--- config.mk ---
export PLATFORM = asap7
export DESIGN_NAME = stack_unit
export DESIGN_NICKNAME = d
export VERILOG_FILES = /design/src/rtl/stack_unit_pkg.sv /design/src/rtl/stack_unit_guard.sv /design/src/rtl/stack_unit.sv
export SDC_FILE = /design/constraint.sdc
export NUM_CORES = 1
export LEC_CHECK = 0
export BUFFER_PORTS_ARGS = -buffer_cell BUFx3_ASAP7_75t_R
export CELL_PAD_IN_SITES_DETAIL_PLACEMENT = 0
export CELL_PAD_IN_SITES_GLOBAL_PLACEMENT = 1
export CORE_AREA = 2 2 17.6 17.8
export CORNER = TC
export DETAILED_ROUTE_END_ITERATION = 8
export DIE_AREA = 0 0 19.6 19.8
export PLACE_DENSITY = 0.95
export SETUP_SLACK_MARGIN = 2.0
export SLEW_MARGIN = 20
export SYNTH_ARGS = -nofsm -noshare
export SYNTH_HDL_FRONTEND = slang
export SYNTH_HIERARCHICAL = 1
export SYNTH_MINIMUM_KEEP_SIZE = 0
export SYNTH_SLANG_ARGS = --single-unit
--- constraint.sdc ---
# times in ps, capacitances in fF
create_clock -name clk -period 1025 [get_ports clk]
set_input_delay 256.25 -clock clk [delete_from_list [all_inputs] [get_ports clk]]
set_output_delay 256.25 -clock clk [all_outputs]
set_load 5 [all_outputs]
--- src/rtl/stack_unit_pkg.sv ---
// Shared definitions for the operand stack: stack-control encodings
// (identical to the constants the decoder drives) and the stack word type.
package stack_unit_pkg;

    localparam int STACK_WIDTH = 8;

    typedef logic [STACK_WIDTH-1:0] stack_word_t;

    // Stack-control code; 2'b11 is reserved and behaves like ADV_0.
    typedef enum logic [1:0] {
        ADV_0  = 2'b00,
        ADV_1  = 2'b01,
        DES_1  = 2'b10,
        SC_RSV = 2'b11
    } sc_e;

endpackage : stack_unit_pkg

--- src/rtl/stack_unit_guard.sv ---
// Combinational legality check for one stack operation. Decides whether the
// array is written (and where), the count after the edge, and which sticky
// error (if any) the operation raises. Illegal operations change nothing.
module stack_unit_guard
    import stack_unit_pkg::*;
#(
    parameter int DEPTH = 16,
    parameter int PW    = $clog2(DEPTH) + 1
) (
    input  logic [1:0]    sc,
    input  logic          we,
    input  logic [PW-1:0] count,
    input  logic          full,
    input  logic          empty,
    output logic          do_write,
    output logic [PW-2:0] wr_idx,
    output logic [PW-1:0] next_count,
    output logic          set_ovf,
    output logic          set_unf
);

    localparam int AW = PW - 1;

    // Index arithmetic is done modulo DEPTH; at count==DEPTH the low bits are
    // zero, so count-1 still lands on DEPTH-1.
    logic [AW-1:0] idx_c0;
    logic [AW-1:0] idx_c1;
    logic [AW-1:0] idx_c2;

    assign idx_c0 = count[AW-1:0];
    assign idx_c1 = count[AW-1:0] - AW'(1);
    assign idx_c2 = count[AW-1:0] - AW'(2);

    // Decode the operation and apply the occupancy guards.
    always_comb begin
        do_write   = 1'b0;
        wr_idx     = '0;
        next_count = count;
        set_ovf    = 1'b0;
        set_unf    = 1'b0;
        case (sc_e'(sc))
            ADV_1: begin
                if (full) begin
                    set_ovf = 1'b1;
                end else begin
                    do_write   = 1'b1;
                    wr_idx     = idx_c0;
                    next_count = count + PW'(1);
                end
            end
            DES_1: begin
                if (we) begin
                    if (count >= PW'(2)) begin
                        do_write   = 1'b1;
                        wr_idx     = idx_c2;
                        next_count = count - PW'(1);
                    end else begin
                        set_unf = 1'b1;
                    end
                end else if (!empty) begin
                    next_count = count - PW'(1);
                end else begin
                    set_unf = 1'b1;
                end
            end
            default: begin
                // ADV_0 and the reserved code: replace top, or do nothing.
                if (we) begin
                    if (!empty) begin
                        do_write = 1'b1;
                        wr_idx   = idx_c1;
                    end else begin
                        set_unf = 1'b1;
                    end
                end
            end
        endcase
    end

endmodule : stack_unit_guard

--- src/rtl/stack_unit.sv ---
// Operand stack: register array plus count, exposing top/second-of-stack as
// combinational reads of registered state, with sticky overflow/underflow.
module stack_unit
    import stack_unit_pkg::*;
#(
    parameter int WIDTH = 8,
    parameter int DEPTH = 16,
    parameter int PW    = $clog2(DEPTH) + 1
) (
    input  logic             clk,
    input  logic             rst_n,
    input  logic             en,
    input  logic [1:0]       sc,
    input  logic             we,
    input  logic [WIDTH-1:0] wdata,
    input  logic             clr_err,
    output logic [WIDTH-1:0] top,
    output logic [WIDTH-1:0] snd,
    output logic [PW-1:0]    count,
    output logic             empty,
    output logic             full,
    output logic             ovf,
    output logic             unf
);

    localparam int AW = PW - 1;

    logic [WIDTH-1:0] mem_q [DEPTH];
    logic [WIDTH-1:0] mem_d [DEPTH];
    logic [PW-1:0]    count_q, count_d;
    logic             ovf_q, ovf_d;
    logic             unf_q, unf_d;

    logic             do_write;
    logic [AW-1:0]    wr_idx;
    logic [PW-1:0]    next_count;
    logic             set_ovf;
    logic             set_unf;

    assign empty = (count_q == '0);
    assign full  = (count_q == PW'(DEPTH));

    stack_unit_guard #(
        .DEPTH (DEPTH),
        .PW    (PW)
    ) u_guard (
        .sc         (sc),
        .we         (we),
        .count      (count_q),
        .full       (full),
        .empty      (empty),
        .do_write   (do_write),
        .wr_idx     (wr_idx),
        .next_count (next_count),
        .set_ovf    (set_ovf),
        .set_unf    (set_unf)
    );

    // Next state: apply the guarded operation when enabled; clr_err acts even
    // while stalled, but a same-edge error wins over the clear.
    always_comb begin
        mem_d   = mem_q;
        count_d = count_q;
        if (en) begin
            if (do_write) begin
                // we=0 on a push means "push zero"; every other write uses wdata.
                mem_d[wr_idx] = we ? wdata : '0;
            end
            count_d = next_count;
        end
        ovf_d = (clr_err ? 1'b0 : ovf_q) | (en & set_ovf);
        unf_d = (clr_err ? 1'b0 : unf_q) | (en & set_unf);
    end

    // State registers with asynchronous reset of the whole array.
    always_ff @(posedge clk or negedge rst_n) begin
        if (!rst_n) begin
            for (int i = 0; i < DEPTH; i++) begin
                mem_q[i] <= '0;
            end
            count_q <= '0;
            ovf_q   <= 1'b0;
            unf_q   <= 1'b0;
        end else begin
            mem_q   <= mem_d;
            count_q <= count_d;
            ovf_q   <= ovf_d;
            unf_q   <= unf_d;
        end
    end

    // Read ports: popped entries stay in the array but are masked by count.
    logic [AW-1:0] top_idx;
    logic [AW-1:0] snd_idx;

    assign top_idx = count_q[AW-1:0] - AW'(1);
    assign snd_idx = count_q[AW-1:0] - AW'(2);

    assign top   = empty               ? '0 : mem_q[top_idx];
    assign snd   = (count_q < PW'(2))  ? '0 : mem_q[snd_idx];
    assign count = count_q;
    assign ovf   = ovf_q;
    assign unf   = unf_q;

endmodule : stack_unit

--- asap7_excerpts/config.mk ---
# From asap7/config.mk (excerpt)
# A value set with ?= is a default, which the design's own settings replace.
export DONT_USE_CELLS          = *x1p*_ASAP7* *xp*_ASAP7*
export DONT_USE_CELLS          += SDF* ICG*
export MIN_ROUTING_LAYER       ?= M2
export MIN_CLK_ROUTING_LAYER   ?= M4
export MAX_ROUTING_LAYER       ?= M7
--- asap7_excerpts/tech.lef ---
# From asap7/lef/asap7_tech_1x_201209.lef (excerpt)
LAYER M2
  TYPE ROUTING ;
  DIRECTION HORIZONTAL ;
  WIDTH 0.018 ;
  PITCH 0.045 0.036 ;
END M2
LAYER M3
  TYPE ROUTING ;
  DIRECTION VERTICAL ;
  PITCH 0.036 ;
  WIDTH 0.018 ;
END M3
LAYER M4
  TYPE ROUTING ;
  DIRECTION HORIZONTAL ;
  PITCH 0.048 ;
  WIDTH 0.024 ;
END M4
LAYER M5
  TYPE ROUTING ;
  DIRECTION VERTICAL ;
  PITCH 0.048 ;
  WIDTH 0.024 ;
END M5
LAYER M6
  TYPE ROUTING ;
  DIRECTION HORIZONTAL ;
  PITCH 0.064 ;
  WIDTH 0.032 ;
END M6
LAYER M7
  TYPE ROUTING ;
  DIRECTION VERTICAL ;
  PITCH 0.064 ;
  WIDTH 0.032 ;
  TYPE ROUTING ;
  DIRECTION VERTICAL ;
END M7
# From asap7/lef/asap7sc7p5t_28_R_1x_220121a.lef (excerpt)
SITE asap7sc7p5t
  CLASS CORE ;
  SIZE 0.054 BY 0.270 ;
END asap7sc7p5t
--- asap7_excerpts/setRC.tcl ---
# From asap7/setRC.tcl (excerpt)
# Resistance in kohm and capacitance in fF, per um of wire. Final timing uses extracted values instead.
set_layer_rc -layer M2 -resistance 4.62311E-02 -capacitance 1.84542E-01
set_layer_rc -layer M3 -resistance 3.63251E-02 -capacitance 1.53955E-01
set_layer_rc -layer M4 -resistance 2.03083E-02 -capacitance 1.89434E-01
set_layer_rc -layer M5 -resistance 1.93005E-02 -capacitance 1.71593E-01
set_layer_rc -layer M6 -resistance 1.18619E-02 -capacitance 1.76146E-01
set_layer_rc -layer M7 -resistance 1.25311E-02 -capacitance 1.47030E-01
set_wire_rc -signal -resistance 3.23151E-02 -capacitance 1.73323E-01
set_wire_rc -clock -resistance 5.13971E-02 -capacitance 1.44549E-01
--- asap7_excerpts/cells.lib ---
/* Excerpt of the cell library that the flow read, with its values unchanged. It holds, for a
   selection of cell families, the type with the most instances after synthesis of run 1. Some cells
   of the worst setup path after layout of run 1 are included. Delay tables are given for some arcs
   of that path. Further tables are examples, with their first few index points only. All files have
   the units and conditions of the first. Other cells, attributes and tables are omitted. */
/* asap7/lib/NLDM/asap7sc7p5t_AO_RVT_TT_nldm_211120.lib.gz */
library (asap7sc7p5t_AO_RVT_TT_nldm_211120) {
  delay_model : table_lookup;
  capacitive_load_unit (1,ff);
  leakage_power_unit : "1pW";
  time_unit : "1ps";
  voltage_unit : "1V";
  nom_temperature : 25;
  nom_voltage : 0.7;
  operating_conditions (PVT_0P7V_25C) {
    process : 1;
    temperature : 25;
    voltage : 0.7;
  }
  power_lut_template (power_template_7x7_x1) {
    variable_1 : input_transition_time;
    variable_2 : total_output_net_capacitance;
  }
  cell (AO21x1_ASAP7_75t_R) {
    area : 0.08748;
    leakage_power () {
      value : 121.333;
    }
    pin (Y) {
      direction : output;
      function : "(A1 * A2) + (B)";
      max_capacitance : 46.08;
      internal_power () {
        related_pin : "B";
        when : "(!A1 * !A2)";
        rise_power (power_template_7x7_x1) {
          index_1 ("5, 10");
          index_2 ("0.72, 1.44, 2.88");
          values ( \
            "0.101072, 0.105126, 0.108445", \
            "0.096912, 0.100737, 0.104178" \
          );
        }
      }
    }
    pin (A1) {
      direction : input;
      capacitance : 0.556025;
      rise_capacitance : 0.556025;
      fall_capacitance : 0.547479;
    }
    pin (A2) {
      direction : input;
      capacitance : 0.57002;
      rise_capacitance : 0.57002;
      fall_capacitance : 0.56961;
    }
    pin (B) {
      direction : input;
      capacitance : 0.570737;
      rise_capacitance : 0.56451;
      fall_capacitance : 0.570737;
    }
  }
}
/* asap7/lib/NLDM/asap7sc7p5t_SEQ_RVT_TT_nldm_220123.lib */
library (asap7sc7p5t_SEQ_RVT_TT_nldm_220123) {
  power_lut_template (passive_power_template_7x1) {
    variable_1 : input_transition_time;
  }
  cell (DFFASRHQNx1_ASAP7_75t_R) {
    area : 0.37908;
    leakage_power () {
      value : 288.555;
    }
    pin (QN) {
      direction : output;
      function : "IQN";
      max_capacitance : 46.08;
    }
    pin (CLK) {
      direction : input;
      capacitance : 0.462899;
      rise_capacitance : 0.462899;
      fall_capacitance : 0.461096;
      internal_power () {
        when : "(!D * !RESETN * !SETN * !QN)";
        rise_power (passive_power_template_7x1) {
          index_1 ("5, 10, 20");
          values ( \
            "0.267014, 0.264108, 0.259228" \
          );
        }
      }
    }
    pin (D) {
      direction : input;
      capacitance : 0.561679;
      rise_capacitance : 0.561679;
      fall_capacitance : 0.558755;
    }
    pin (RESETN) {
      direction : input;
      capacitance : 0.73979;
      rise_capacitance : 0.73979;
      fall_capacitance : 0.737324;
    }
    pin (SETN) {
      direction : input;
      capacitance : 1.07945;
      rise_capacitance : 1.07724;
      fall_capacitance : 1.07945;
    }
    ff (IQN,IQNN) {
      clear : "!SETN";
      clocked_on : "CLK";
      next_state : "!D";
      preset : "!RESETN";
    }
  }
}
/* asap7/lib/NLDM/asap7sc7p5t_SIMPLE_RVT_TT_nldm_211120.lib.gz */
library (asap7sc7p5t_SIMPLE_RVT_TT_nldm_211120) {
  lu_table_template (delay_template_7x7_x1) {
    variable_1 : input_net_transition;
    variable_2 : total_output_net_capacitance;
  }
  cell (AND2x2_ASAP7_75t_R) {
    area : 0.08748;
    leakage_power () {
      value : 149.786;
    }
    pin (Y) {
      direction : output;
      function : "(A * B)";
      max_capacitance : 92.16;
    }
    pin (A) {
      direction : input;
      capacitance : 0.483326;
      rise_capacitance : 0.483326;
      fall_capacitance : 0.470103;
    }
    pin (B) {
      direction : input;
      capacitance : 0.526322;
      rise_capacitance : 0.526025;
      fall_capacitance : 0.526322;
    }
  }
  cell (NAND2x1_ASAP7_75t_R) {
    area : 0.08748;
    pin (Y) {
      direction : output;
      function : "(!A) + (!B)";
      max_capacitance : 46.08;
      timing () {
        related_pin : "A";
        timing_sense : negative_unate;
        timing_type : combinational;
        cell_rise (delay_template_7x7_x1) {
          index_1 ("5, 10, 20, 40, 80, 160, 320");
          index_2 ("0.72, 1.44, 2.88, 5.76, 11.52, 23.04, 46.08");
          values ( \
            "10.3771, 13.3413, 19.1228, 30.5845, 53.379, 98.8811, 189.833", \
            "12.0925, 15.154, 20.9162, 32.3863, 55.2153, 100.62, 191.583", \
            "15.7507, 18.7545, 24.5881, 36.0576, 58.8838, 104.254, 195.214", \
            "21.3315, 25.3203, 32.1452, 43.7216, 66.2966, 111.945, 202.613", \
            "29.1912, 34.8475, 43.9521, 58.3469, 81.6269, 126.7, 217.199", \
            "40.4332, 48.1528, 60.5689, 80.4883, 110.823, 157.212, 247.532", \
            "57.4361, 67.6185, 84.5849, 111.54, 153.242, 214.379, 309.309" \
          );
        }
      }
    }
    pin (A) {
      direction : input;
      capacitance : 0.990183;
      rise_capacitance : 0.990183;
      fall_capacitance : 0.953971;
    }
    pin (B) {
      direction : input;
      capacitance : 0.990331;
      rise_capacitance : 0.988843;
      fall_capacitance : 0.990331;
    }
  }
  cell (NOR2x1_ASAP7_75t_R) {
    area : 0.08748;
    pin (Y) {
      direction : output;
      function : "(!A * !B)";
      max_capacitance : 46.08;
      timing () {
        related_pin : "A";
        timing_sense : negative_unate;
        timing_type : combinational;
        cell_fall (delay_template_7x7_x1) {
          index_1 ("5, 10, 20, 40, 80, 160, 320");
          index_2 ("0.72, 1.44, 2.88, 5.76, 11.52, 23.04, 46.08");
          values ( \
            "8.83461, 11.2902, 16.0554, 25.5098, 44.2262, 81.657, 156.35", \
            "10.4794, 12.9493, 17.715, 27.2421, 45.9406, 83.2895, 157.99", \
            "13.661, 16.4268, 21.2972, 30.6636, 49.3392, 86.7716, 161.498", \
            "18.1092, 21.9899, 28.065, 37.7846, 56.781, 93.8669, 168.34", \
            "24.4864, 29.4085, 37.7984, 50.833, 71.2877, 108.57, 182.611", \
            "33.0952, 39.8485, 51.2644, 69.1063, 96.1583, 137.733, 211.773", \
            "45.3213, 54.3711, 69.6452, 93.8672, 130.264, 186.34, 269.013" \
          );
        }
      }
    }
    pin (A) {
      direction : input;
      capacitance : 1.00136;
      rise_capacitance : 0.963743;
      fall_capacitance : 1.00136;
    }
    pin (B) {
      direction : input;
      capacitance : 1.01718;
      rise_capacitance : 1.01718;
      fall_capacitance : 1.01471;
    }
  }
  cell (OR3x1_ASAP7_75t_R) {
    area : 0.08748;
    pin (Y) {
      direction : output;
      function : "(A) + (B) + (C)";
      max_capacitance : 46.08;
      timing () {
        related_pin : "C";
        timing_sense : positive_unate;
        timing_type : combinational;
        cell_fall (delay_template_7x7_x1) {
          index_1 ("5, 10, 20, 40, 80, 160, 320");
          index_2 ("0.72, 1.44, 2.88, 5.76, 11.52, 23.04, 46.08");
          values ( \
            "27.9606, 31.5357, 37.4773, 47.77, 66.8839, 104.335, 178.991", \
            "29.074, 32.6708, 38.621, 48.8835, 68.0187, 105.477, 180.134", \
            "31.1625, 34.7543, 40.6799, 50.9759, 70.111, 107.56, 182.219", \
            "34.8504, 38.4776, 44.4442, 54.7112, 73.8859, 111.315, 185.969", \
            "40.131, 43.9123, 50.0861, 60.5315, 79.814, 117.305, 191.944", \
            "47.9471, 51.9898, 58.5046, 69.3361, 88.8213, 126.511, 201.259", \
            "60.1479, 64.6324, 71.6151, 82.9485, 102.859, 140.383, 215.225" \
          );
        }
      }
    }
    pin (A) {
      direction : input;
      capacitance : 0.591509;
      rise_capacitance : 0.591509;
      fall_capacitance : 0.589412;
    }
    pin (B) {
      direction : input;
      capacitance : 0.553062;
      rise_capacitance : 0.541743;
      fall_capacitance : 0.553062;
    }
    pin (C) {
      direction : input;
      capacitance : 0.553348;
      rise_capacitance : 0.540973;
      fall_capacitance : 0.553348;
    }
  }
}
Cells and area after synthesis of run 1, for the excerpt's cell types
- instances and area (library cell ; count ; area (µm²)):
    AO21x1 ; 173 ; 15.134
    AND2x2 ; 139 ; 12.160
    DFFASRHQNx1 ; 135 ; 51.176
    NOR2x1 ; 82 ; 7.173
    NAND2x1 ; 70 ; 6.124
    OR3x1 ; 13 ; 1.137
    types not in the excerpt (36) ; 358 ; 38.287
    all cells ; 970 ; 131.191

Cell delays on the worst setup path of the routed design of run 1
Loads are pin plus wire capacitance. Wire resistance can move a delay away from a plain table lookup.
- path type: flip-flop to output port
- launch clock arrival: 85.7 ps
- arc by arc (library cell ; timing arc ; edges ; input wire delay (ps) ; input slew (ps) ; load capacitance (fF) ; cell delay (ps) ; output arrival (ps)):
    DFFASRHQNx1 ; CLK to QN ; rise to rise ; 0.0 ; 15.5 ; 1.89 ; 62.7 ; 148.4
    BUFx3 ; A to Y ; rise to rise ; 0.1 ; 30.7 ; 51.00 ; 64.2 ; 212.6
    NOR2x1 ; A to Y ; rise to fall ; 20.1 ; 183.1 ; 21.88 ; 138.5 ; 371.3
    OA21x2 ; B to Y ; fall to fall ; 3.9 ; 192.9 ; 0.63 ; 49.3 ; 424.5
    OR3x1 ; C to Y ; fall to fall ; 0.0 ; 13.6 ; 1.03 ; 31.3 ; 455.9
    NAND2x1 ; A to Y ; fall to rise ; 0.1 ; 14.0 ; 0.67 ; 13.3 ; 469.3
    AO33x2 ; A1 to Y ; rise to rise ; 0.1 ; 13.7 ; 1.35 ; 32.2 ; 501.5
    BUFx3 ; A to Y ; rise to rise ; 0.2 ; 16.1 ; 5.54 ; 24.9 ; 526.6
- arrival time: 527.7 ps
- data required time: 768.7 ps
- setup slack: 241.1 ps

==> run summary, run 1 <==
1st-pass router iterations = 4
Fmax achieved = 1.28 GHz
RSZ-0062 raised after global routing = no
Final setup viols = 0
DR iter-0 viols = 292
clock transition at the registers of the reported paths = 16 ps
worst reg2reg path depth = 11
Die Wd = 19.6 um
worst-skew pair later-pin latency = 86 ps
HPWL after DPL = 1970 um
gr usage total = 0.0937
WL M4 = 390 um
setup bufs post-CTS = 0
R2R setup slack = 415 ps
Worst Hold Class = flip-flop to flip-flop
Initial Utilization = 0.550
Vias/cell = 8.05
top cell type's share of synthesized area = 0.390
type of origin of the critical path = flip-flop
Slew @ Worst Pin = 238 ps
Area Growth Syn to Fin = 7.93%
slew margin rel. = 0.257
Setup Crit Path Kind = flip-flop to output port
count leader, synth = AO21x1
core area = 239 um2
maxcap violations = 0
I/O Pins = 40
ant diodes = 0
Peak supply drop = 3.57 mV
top cells by area, synth = DFFASRHQNx1, AO21x1, AND2x2
IO buf count = 39
design area = 142 um2
Sink Count = 135
CTS tree = built
# rows = 57
final WL = 3060 um
Syn Area/Cell = 0.135 um2
area leader, netlist = DFFASRHQNx1
maximum fanout along the worst path = 71
Num CTS Buffers = 17
Tmin final = 784 ps
first-pass GRT wire length = 4670 um
PwrDens = 8300 nW/um2
PostCTS Resize Cnt = 0
Setup TNS = 0 ps
commonest cells in the netlist = AO21x1, AND2x2, DFFASRHQNx1, NOR2x1
Placer Congestion = 0.577
total die area = 388 um2
status = finished clean
share of cells above drive strength 1 = 0.304
gr ovfl total = 0
wire length per cell = 2.52 um
leak pwr = 0.106 uW
Mapped Area = 131 um2
die height = 19.8 um
Critical Path AT = 528 ps
Netlist cell types = 42
Sw Share = 0.422
CP Capture Type = output port
Comb power frac = 0.581
Post-CTS Hold Buffers = 0
Worst Hold Path Cells = 2
R2R Path End = mem_q[121]
routed length on M2 = 1060 um
Synth Instances = 970
nets = 1099
CTS Buffer Depth = 2
worst r2r src = count[0]
Placed Area = 136 um2
Final Util = 0.594
largest net degree at the start of global routing = 75
final worst-path cycle share = 0.765
H-tree levels = 4
Synthesis Warnings = 33
Top FF cell, synth = DFFASRHQNx1
DR DRC count = 0
Yosys reg bits = 135
Slew Limit Fails = 0
vias = 9747
clock share of power = 0.134
M3 wire length = 1530 um
register area share after synthesis = 0.390
skew final = 5.80 ps
Psw = 496 uW
vias in the first global route = 8446
sequential share of power = 0.285
CP required = 769 ps
asr flop ratio synth = 1.00
Root Buffer = BUFx4
Hold Path Origin = ovf
Hold EP = ovf
Final Hold Vio Count = 0
Final ANT Viol Nets = 0
Int Pwr = 680 uW
[routing by layer]
layer / part of all wire / GRT usage / vias to the layer above
M2: 0.35 / 0.219 / 5412
M1: - / - / 3482
M7: 0 / 0 / -
M5: 0.023 / 0.0191 / 2
M4: 0.13 / 0.0237 / 65
M3: 0.50 / 0.194 / 786
M6: 0 / 0 / 0
[logic make-up (layout without fill, tap and decap cells)]
group | after synthesis | after routing | synth area share
compound gates | 372 | 372 | 0.293
xor+xnor | 5 | 5 | 0.00611
other cells | 1 | 135 | 0.000333
flops | 135 | 135 | 0.390
buf+inv | 110 | 103 | 0.0732
simple gates | 347 | 347 | 0.237
[power by group through the flow]
stage / sequential, uW / combinational [uW] / clock (uW)
2_1_floorplan: 322 / 583 / 0
3_3_place_gp: 337 / 671 / 0
3_5_place_dp: 336 / 677 / 0
4_1_cts: 334 / 679 / 158
5_1_grt: 339 / 705 / 164
6_report: 335 / 683 / 158
[area by class of cell]
type | count | area [um2]
Clock inverter | 9 | 0.758
Inverter | 25 | 1.17
Multi-Input combinational cell | 724 | 70.4
Sequential cell | 135 | 51.2
Clock buffer | 23 | 4.40
Fill cell | 1277 | 96.9
Tap cell | 114 | 3.32
Timing Repair Buffer | 46 | 4.51
Tie cell | 135 | 5.90
[registers in the layout (all words and copies together), names as in the netlist]
signal  count
mem_q     128
count       5
ovf         1
unf         1
[cell usage in the layout, fill, tap and decap left out, types with 3 or more instances in the layout]
| cell | netlist | routed |
|---|---|---|
| INVx3 | 1 | 4 |
| AO33x2 | 8 | 8 |
| TIEHIx1 | 1 | 135 |
| NOR2x1 | 82 | 82 |
| OA21x2 | 70 | 70 |
| AND4x1 | 7 | 7 |
| OR3x1 | 13 | 13 |
| DFFASRHQNx1 | 135 | 135 |
| BUFx10 | 0 | 19 |
| AOI22x1 | 7 | 7 |
| BUFx3 | 19 | 43 |
| INVx2 | 3 | 3 |
| AND3x1 | 12 | 12 |
| AOI21x1 | 34 | 34 |
| INVx4 | 0 | 5 |
| AO32x1 | 42 | 42 |
| INVx1 | 21 | 21 |
| AND2x4 | 4 | 4 |
| XNOR2x2 | 4 | 4 |
| OR2x2 | 9 | 9 |
| AO22x1 | 15 | 15 |
| NAND2x1 | 70 | 70 |
| OAI21x1 | 8 | 8 |
| OA211x2 | 8 | 8 |
| AND2x2 | 139 | 139 |
| AO21x1 | 173 | 173 |
[worst max-delay path, stage by stage, from the launching register on]
cell and delay (ps):
DFFASRHQNx1 63, BUFx3 64, NOR2x1 139, OA21x2 49, OR3x1 31, NAND2x1 13, AO33x2 32, BUFx3 25
[worst max-delay path by stage]
stage          startpoint         to  slack [ps]  cells past startpoint
2_1_floorplan       sc[0]  mem_q[53]         435                     12
3_3_place_gp     count[0]     top[6]         336                      7
3_5_place_dp     count[0]     top[6]         337                      7
4_1_cts          count[0]     top[6]         244                      7
5_1_grt          count[0]     top[6]         219                      7
6_report         count[0]     top[6]         241                      7
[metrics by stage]
| step | cells | power [uW] | setup slack, ps | hold WS (ps) |
|---|---|---|---|---|
| after floorplan | 1104 | 905 | 435 | 69.6 |
| after global placement | 1177 | 1010 | 336 | 71.3 |
| after detailed placement | 1177 | 1010 | 337 | 71.0 |
| after CTS | 1209 | 1170 | 244 | 71.5 |
| after global routing | 1211 | 1210 | 219 | 74.6 |
| final | 1211 | 1180 | 241 | 71.5 |
(Power assumes the default switching activity.)
==> inputs of run 2 (changes only) <==
- CORE_AREA: 2 2 17.6 17.8 -> 2 2 18.2 18.4
- DIE_AREA: 0 0 19.6 19.8 -> 0 0 20.2 20.4
- PLACE_DENSITY: 0.95 -> 0.94
- clock period: 1025 -> 795 ps (I/O delays scaled with it)
==> run 2 against run 1 <==
  * Hold slack got worse by 0.37 ps
  * Sequential share of layout area fell by 0.067 points
  * Non-clock buffer count rose by 1
  * Cell count rose by 0.58%
  * Routed wire length rose by 6.1%
  * Worst setup slack got worse by 150 ps
  * Flip-flop and latch count did not move
  * Largest power group unchanged
  * Clock skew fell by 0.32 ps
==> run summary, run 2 (synthesis results as in run 1) <==
status = finished clean
vias = 9989
IO buf count = 39
Hold Path Origin = unf
Fmax achieved = 1.43 GHz
Setup TNS = 0 ps
slew margin rel. = 0.356
H-tree levels = 4
DR iter-0 viols = 232
Final setup viols = 0
M3 wire length = 1580 um
Worst Hold Class = flip-flop to flip-flop
die height = 20.4 um
Slew Limit Fails = 0
first-pass GRT wire length = 4880 um
WL M4 = 474 um
CTS tree = built
worst reg2reg path depth = 10
Die Wd = 20.2 um
PostCTS Resize Cnt = 0
Final Hold Vio Count = 0
nets = 1100
final WL = 3240 um
Area Growth Syn to Fin = 8.13%
cells along the critical path = BUFx3, NOR2x1, OA211x2, AO21x1, AOI211x1, AO32x1, BUFx3
type of origin of the critical path = flip-flop
Tmin final = 700 ps
Post-Place Worst Slack = 203 ps
Initial Utilization = 0.502
DR DRC count = 0
I/O Pins = 40
Final WS setup = 94.8 ps
Worst Hold Path Cells = 2
commonest cells after routing, fill and taps aside = AO21x1, AND2x2, DFFASRHQNx1, TIEHIx1, NOR2x1
leak pwr = 0.106 uW
Psw = 661 uW
core area = 262 um2
CTS Buffer Depth = 2
PwrDens = 10700 nW/um2
Comb power frac = 0.586
clock share of power = 0.129
hold_ws = 71.2 ps
CP max-delay cell = NOR2x1
Sink Count = 135
setup bufs post-CTS = 0
Placer Congestion = 0.598
maximum fanout along the worst path = 43
wire length per cell = 2.66 um
Placed Area = 136 um2
final worst-path cycle share = 0.881
gr ovfl total = 0
sequential share of power = 0.286
post-placement cell count = 1185
design area = 142 um2
R2R setup slack = 196 ps
clock transition at the registers of the reported paths = 16 ps
critical path's top delay family = compound AO/OA/AOI/OAI gates
Peak supply drop = 5.52 mV
skew final = 5.47 ps
ant diodes = 0
Num CTS Buffers = 17
Finished Layout Cells = 1218
gr usage total = 0.0934
Hold EP = unf
Top reg by flops = mem_q
largest net degree at the start of global routing = 81
Setup Crit Path Kind = flip-flop to output port
worst-skew pair later-pin latency = 86 ps
CP Capture Type = output port
Vias/cell = 8.20
routed length on M2 = 1110 um
1st-pass router iterations = 4
Root Buffer = BUFx4
Post-CTS Hold Buffers = 0
CP required = 596 ps
Slew @ Worst Pin = 206 ps
maxcap violations = 0
R2R Path End = mem_q[121]
vias in the first global route = 8308
worst r2r src = count[1]
RSZ-0062 raised after global routing = no
Int Pwr = 857 uW
most common cell after layout, fill and taps aside = AO21x1
Top Layer Used = M5
# rows = 60
sum of buffers and inverters on the critical path = 2
Critical Path AT = 501 ps
Sw Share = 0.435
max reg flops = 128
total die area = 412 um2
Most Frequent Cell on Critical Path = BUFx3
HPWL after DPL = 2120 um
Final ANT Viol Nets = 0
share of cells above drive strength 1 = 0.305
Largest stage delay, worst path = 88 ps
-- run 2: area by class of cell --
class                           count  area [um2]
Clock buffer                       17        3.37
Sequential cell                   135        51.2
Timing Repair Buffer               47        4.48
Multi-Input combinational cell    724        70.4
Tie cell                          135        5.90
Clock inverter                     15        1.91
Fill cell                        1341         120
Tap cell                          120        3.50
Inverter                           25        1.17
-- run 2: worst register-to-register path: stages, from the launching register on --
cell and delay, ps:
DFFASRHQNx1 105, INVx2 61, BUFx3 74, OR4x1 58
AND4x2 31, OR2x4 34, AO21x1 27, OR3x1 39
OR3x1 83, NAND2x1 41, OA21x2 26
-- run 2: power by group through the flow --
stage          Combinational [uW]  Clock [uW]  Sequential (uW)
2_1_floorplan                 752           0              415
3_3_place_gp                  871           0              437
4_1_cts                       880         196              432
3_5_place_dp                  878           0              436
5_1_grt                       915         202              440
6_report                      889         195              434
-- run 2: worst max-delay path by stage --
stage / from / to / slack [ps] / depth (start not counted)
global placement: count[2] / snd[7] / 204 / 7
detailed placement: count[2] / snd[7] / 203 / 7
floorplan: sc[0] / mem_q[53] / 262 / 12
finish: count[2] / snd[7] / 95 / 7
global route: count[2] / snd[7] / 88 / 7
CTS: count[2] / snd[7] / 109 / 7
-- run 2: stage by stage --
stage                      util  total power (uW)
final                     0.542              1520
after global routing      0.542              1560
after CTS                 0.541              1510
after detailed placement  0.521              1310
after global placement    0.521              1310
after floorplan               -              1170
-- run 2: metal layers --
metal / global-route usage / up-vias
M1: - / 3484
M2: 0.224 / 5518
M3: 0.183 / 906
M4: 0.0319 / 81
M5: 0.0179 / 0
M6: 0 / 0
M7: 0 / -
